[src/rtl/reset_sequencer.sv]
// reset_sequencer: asynchronous-assert, synchronized/debounced, staged-release reset tree.
// Revision 1.0 - initial release.
`default_nettype none

module reset_sequencer #(
  parameter int SYNC_STAGES     = 2,
  parameter int DEBOUNCE_CYCLES = 250000,
  parameter int STAGE_GAP       = 16
) (
  input  logic       clk_25mhz,
  input  logic       reset_button_n,
  input  logic       sw_rst_req,
  output logic       rst_sys,
  output logic       rst_periph,
  output logic       rst_cpu,
  output logic       running,
  output logic [2:0] state
);

  localparam int CNT_MAX = (DEBOUNCE_CYCLES > STAGE_GAP) ? DEBOUNCE_CYCLES : STAGE_GAP;
  localparam int CNT_W   = $clog2(CNT_MAX) + 1;
  localparam logic [CNT_W-1:0] DEB_LAST = CNT_W'(DEBOUNCE_CYCLES - 1);
  localparam logic [CNT_W-1:0] GAP_LAST = CNT_W'(STAGE_GAP - 1);

  typedef enum logic [2:0] {
    ST_RESET    = 3'd0,
    ST_DEBOUNCE = 3'd1,
    ST_SYS      = 3'd2,
    ST_PERIPH   = 3'd3,
    ST_RUN      = 3'd4
  } state_t;

  state_t           cur_state, nxt_state;
  logic [CNT_W-1:0] cnt, nxt_cnt;
  logic [SYNC_STAGES-1:0] sync_q;
  logic             btn_ok;
  logic             sw_take;
  logic             counting;
  logic             nxt_rst_sys, nxt_rst_periph, nxt_rst_cpu, nxt_running;

  assign btn_ok = sync_q[SYNC_STAGES-1];
  assign state  = cur_state;

  always_ff @(posedge clk_25mhz or negedge reset_button_n) begin
    if (!reset_button_n) begin
      sync_q     <= '0;
      cur_state  <= ST_RESET;
      cnt        <= '0;
      rst_sys    <= 1'b1;
      rst_periph <= 1'b1;
      rst_cpu    <= 1'b1;
      running    <= 1'b0;
    end else begin
      sync_q     <= {sync_q[SYNC_STAGES-2:0], 1'b1};
      cur_state  <= nxt_state;
      cnt        <= nxt_cnt;
      rst_sys    <= nxt_rst_sys;
      rst_periph <= nxt_rst_periph;
      rst_cpu    <= nxt_rst_cpu;
      running    <= nxt_running;
    end
  end

  always_comb begin
    nxt_state = cur_state;
    sw_take   = 1'b0;
    counting  = 1'b0;

    case (cur_state)
      ST_RESET: begin
        if (btn_ok) nxt_state = ST_DEBOUNCE;
      end
      ST_DEBOUNCE: begin
        counting = 1'b1;
        if (cnt == DEB_LAST) nxt_state = ST_SYS;
      end
      ST_SYS: begin
        counting = 1'b1;
        if (cnt == GAP_LAST) nxt_state = ST_PERIPH;
      end
      ST_PERIPH: begin
        counting = 1'b1;
        if (cnt == GAP_LAST) nxt_state = ST_RUN;
      end
      ST_RUN: begin
        nxt_state = ST_RUN;
      end
      default: begin
        nxt_state = ST_RESET;
      end
    endcase

    // Software request wins over any terminal count reached on the same edge.
    if (sw_rst_req && (cur_state inside {ST_DEBOUNCE, ST_SYS, ST_PERIPH, ST_RUN})) begin
      sw_take   = 1'b1;
      nxt_state = ST_DEBOUNCE;
    end

    if (sw_take || (nxt_state != cur_state) || !counting) begin
      nxt_cnt = '0;
    end else begin
      nxt_cnt = cnt + CNT_W'(1);
    end

    // Outputs are registered from the next state so they never glitch.
    nxt_rst_sys    = (nxt_state == ST_RESET) || (nxt_state == ST_DEBOUNCE);
    nxt_rst_periph = !((nxt_state == ST_PERIPH) || (nxt_state == ST_RUN));
    nxt_rst_cpu    = (nxt_state != ST_RUN);
    nxt_running    = (nxt_state == ST_RUN);
  end

endmodule

`default_nettype wire

[config.mk]
export PLATFORM = ihp-sg13g2
export DESIGN_NAME = reset_sequencer
export DESIGN_NICKNAME = d
export VERILOG_FILES = /design/src/rtl/reset_sequencer.sv
export SDC_FILE = /design/constraint.sdc
export NUM_CORES = 1
export LEC_CHECK = 0
export BUFFER_PORTS_ARGS = -buffer_cell sg13g2_buf_2
export CAP_MARGIN = 0
export CORE_MARGIN = 22
export CORE_UTILIZATION = 45
export CTS_CLUSTER_DIAMETER = 120
export DETAILED_ROUTE_END_ITERATION = 10
export GPL_TIMING_DRIVEN = 0
export PLACE_DENSITY = 0.67
export SYNTH_ARGS = -nofsm -noshare
export SYNTH_HDL_FRONTEND = slang
export SYNTH_SLANG_ARGS = --single-unit
[constraint.sdc]
create_clock -name clk_25mhz -period 1.3 [get_ports clk_25mhz]
set_input_delay 0.13 -clock clk_25mhz [delete_from_list [all_inputs] [get_ports clk_25mhz]]
set_output_delay 0.13 -clock clk_25mhz [all_outputs]
set_load 0.02 [all_outputs]
==> results.json <==
{
  "min_to": "state[2]",
  "max_freq_mhz": 790.0,
  "regArea_um2": 1339,
  "hold_depth": 2,
  "ant_nets": 0,
  "post-route-period-util_pct": 97.37,
  "hpwl_um": 2708,
  "crit_top_cell": "buf_16",
  "synthesis.nets": 141,
  "coreArea_um2": 5378,
  "clock_sinks": 27,
  "overflow": 0,
  "multiInputGateArea_um2": 1092,
  "clkSlewWorstSetupHoldPaths_ps": 50,
  "synth_seq_cells": 27,
  "insertion_delay_ps": 200,
  "post-route-util_pct": 55.84,
  "fanout_violations": 0,
  "remaining_drc_errors": 0,
  "hold_start": "sw_rst_req",
  "cts.path.max_buffers": 2,
  "setup-violations-final": 0,
  "cts_made_buffers": 5,
  "seqPwrFrac_pct": 74.4,
  "wirelength_um": 4034,
  "yosysWarnings": 1,
  "leakagePower_nw": 167.6,
  "r2r-end": "cnt[10]",
  "worst-path-buf-inv": 4,
  "dr.max_layer_used": "Metal4",
  "cp-startpoint": "cnt[15]",
  "status": "complete, no violations",
  "syn_area_per_cell_um2": 18.34,
  "dieArea_um2": 14160,
  "p_sw_mw": 0.2135,
  "wl_metal4_um": 244,
  "num_vias": 1088,
  "n_antenna_cell": 0,
  "num_rows": 19,
  "fin_nets": 183,
  "final_cell_mix": "24 x buf_1, 18 x nor2_1, 18 x dfrbpq_1, 13 x xor2_1, 12 x buf_2",
  "ys_types": 28,
  "end_kind": "flip-flop",
  "syn_area_um2": 2531,
  "cp_max_fo": 8,
  "io_pins": 10,
  "crit_type": "reg -> reg",
  "hold_viol": 0,
  "crit_path_start_kind": "flip-flop",
  "fin_skew_ps": 2.566,
  "ys_seq_area_share_pct": 52.26,
  "crit_path_max_incr_delay_ps": 250,
  "area_growth_pct": 18.64,
  "clock-root-buffer": "buf_4",
  "cpLargestDelayFamily": "simple AND/OR/NAND/NOR gates",
  "grt_pass1_vias": 1030,
  "p_comb_share_pct": 4.4,
  "gp_routability_congestion": 0.4967,
  "maxSlewViolCount": 0,
  "r2r-start": "cnt[15]",
  "wl_metal3_um": 1695,
  "whs_ps": 78.49,
  "grt_max_degree": 9,
  "track_usage_pct": 4.043,
  "wl_per_cell_um": 22.54,
  "cellPowerDensity_nw_per_um2": 505.2,
  "firstDrtPassIters": 4,
  "port-buffer-count": 9,
  "crit_path_top_delay_cell": "dfrbpq_1",
  "min_path_type": "in -> reg",
  "die_y_um": 119.0,
  "cap_violations": 0,
  "fin_crit_ps": 1266,
  "relSlewSlack_pct": 90.66,
  "grt_antenna_before_repair": 0,
  "intPower_mw": 1.303,
  "worst_pin_slew_ps": 234.1,
  "switching_share_pct": 14.07,
  "rr_worst_depth": 9,
  "power_frac_clock_pct": 21.2,
  "cp_data_arrival_time_ps": 1360,
  "required_ps": 1390,
  "drive_gt1_share_pct": 26.82,
  "taps": 0,
  "rrSetupSlack_ps": 30,
  "die_w_um": 119.0,
  "ir_drop_v": 0.003407,
  "via_per_inst": 6.078,
  "htreeDepth": 2,
  "synthCells": 138,
  "nFillCells": 283,
  "first_iter_violations": 71,
  "grt_pass1_wl_um": 6278,
  "final_common_cell": "buf_1",
  "crit_chain": "nand4_1, nor2_1, a21oi_2, o21ai_1, buf_8, buf_16, buf_16, buf_16, nor2_2",
  "start_util_pct": 47.06,
  "wl_metal2_um": 2094,
  "cts_tree": "built"
}
## power groups by stage
stage	Sequential, mW	Combinational [mW]	Clock (mW)
6_report	1.13	0.0660	0.322
5_1_grt	1.13	0.0707	0.357
4_1_cts	1.13	0.0591	0.334
3_5_place_dp	1.15	0.0454	0
3_3_place_gp	1.15	0.0395	0
2_1_floorplan	1.15	0.0239	0
## worst max-delay path by stage
stage	to	cells past startpoint
floorplan	cnt[13]	8
global placement	cnt[18]	5
detailed placement	cnt[10]	10
CTS	cnt[10]	11
global route	cnt[10]	9
finish	cnt[10]	9
## per-layer routing
metal	track usage [%]	vias to the layer above
Metal2	10.34	476
Metal3	6.193	41
Metal4	0.2034	0
Metal5	0	-
Metal1	-	571
## final cells by class
type | instances | area share [%]
Sequential cell | 27 | 44.59
Timing Repair Buffer | 36 | 11.96
Multi-Input combinational cell | 97 | 36.37
Tie cell | 1 | 0.2417
Buffer | 4 | 2.779
Clock buffer | 5 | 2.417
Inverter | 8 | 1.450
Clock inverter | 1 | 0.1813
## Yosys cell counts, drive strengths merged
cell type  count  area (um^2)
or3            1        12.70
or2            2        18.14
nor4           4        54.43
nor3           3        27.22
nand3          5        45.36
nor2          29        250.4
xnor2          6        87.09
dfrbpq        27         1323
tiehi          1        7.258
inv            8        43.55
a221oi         2        29.03
and4           4        58.06
nand4          8        87.09
and3           1        12.70
buf            5        107.0
mux2           1        18.14
a21o           1        12.70
and2           4        36.29
nand3b         1        12.70
a22oi          1        10.85
xor2          13        188.7
a21oi          3        27.22
nand2          6        43.55
o21ai          2        18.14
## stage by stage
stage | setup TNS [ps] | instance area (um^2) | total power, mW | setup slack (ps) | cells
floorplan | 0 | 2531 | 1.169 | 109.0 | 138
global placement | 0 | 2613 | 1.185 | 1.067 | 147
detailed placement | -5125 | 2678 | 1.191 | -497.3 | 156
CTS | 0 | 2907 | 1.521 | 0.8168 | 173
global route | -140.8 | 3003 | 1.555 | -20.93 | 179
finish | 0 | 3003 | 1.517 | 34.22 | 179
## state kept, by name (all words and copies together), names as in the netlist
| register | cells |
|---|---|
| rst_sys | 1 |
| rst_cpu | 1 |
| rst_periph | 1 |
| sync_q | 2 |
| cnt | 19 |
| state | 3 |
## worst reg2reg max path, delay by kind of cell (launching register included)
family	cells	stage delay, ps
flops	1	250
buf+inv	4	330
simple gates	3	360
compound gates	2	230
## cells by family after synthesis
kind of cell              synth area share [%]
DFF                                      52.26
AOI/OAI and AO/OA                        3.870
muxes                                   0.7169
and+or+nand+nor                          26.02
xor gates and xnor gates                 10.90
buffers and inverters                    5.950
other                                   0.2867
## timing repair
action | CTS | global route
hold endpoints to repair | 0 | 0
hold buffers | 0 | 0
resized for setup | 17 | 7
cloned | 0 | 0
endpoints found under the setup margin | 18 | 10
pin swaps | 5 | 5
setup buffers | 11 | 7
No activity file was read; power rests on OpenSTA's default activity.
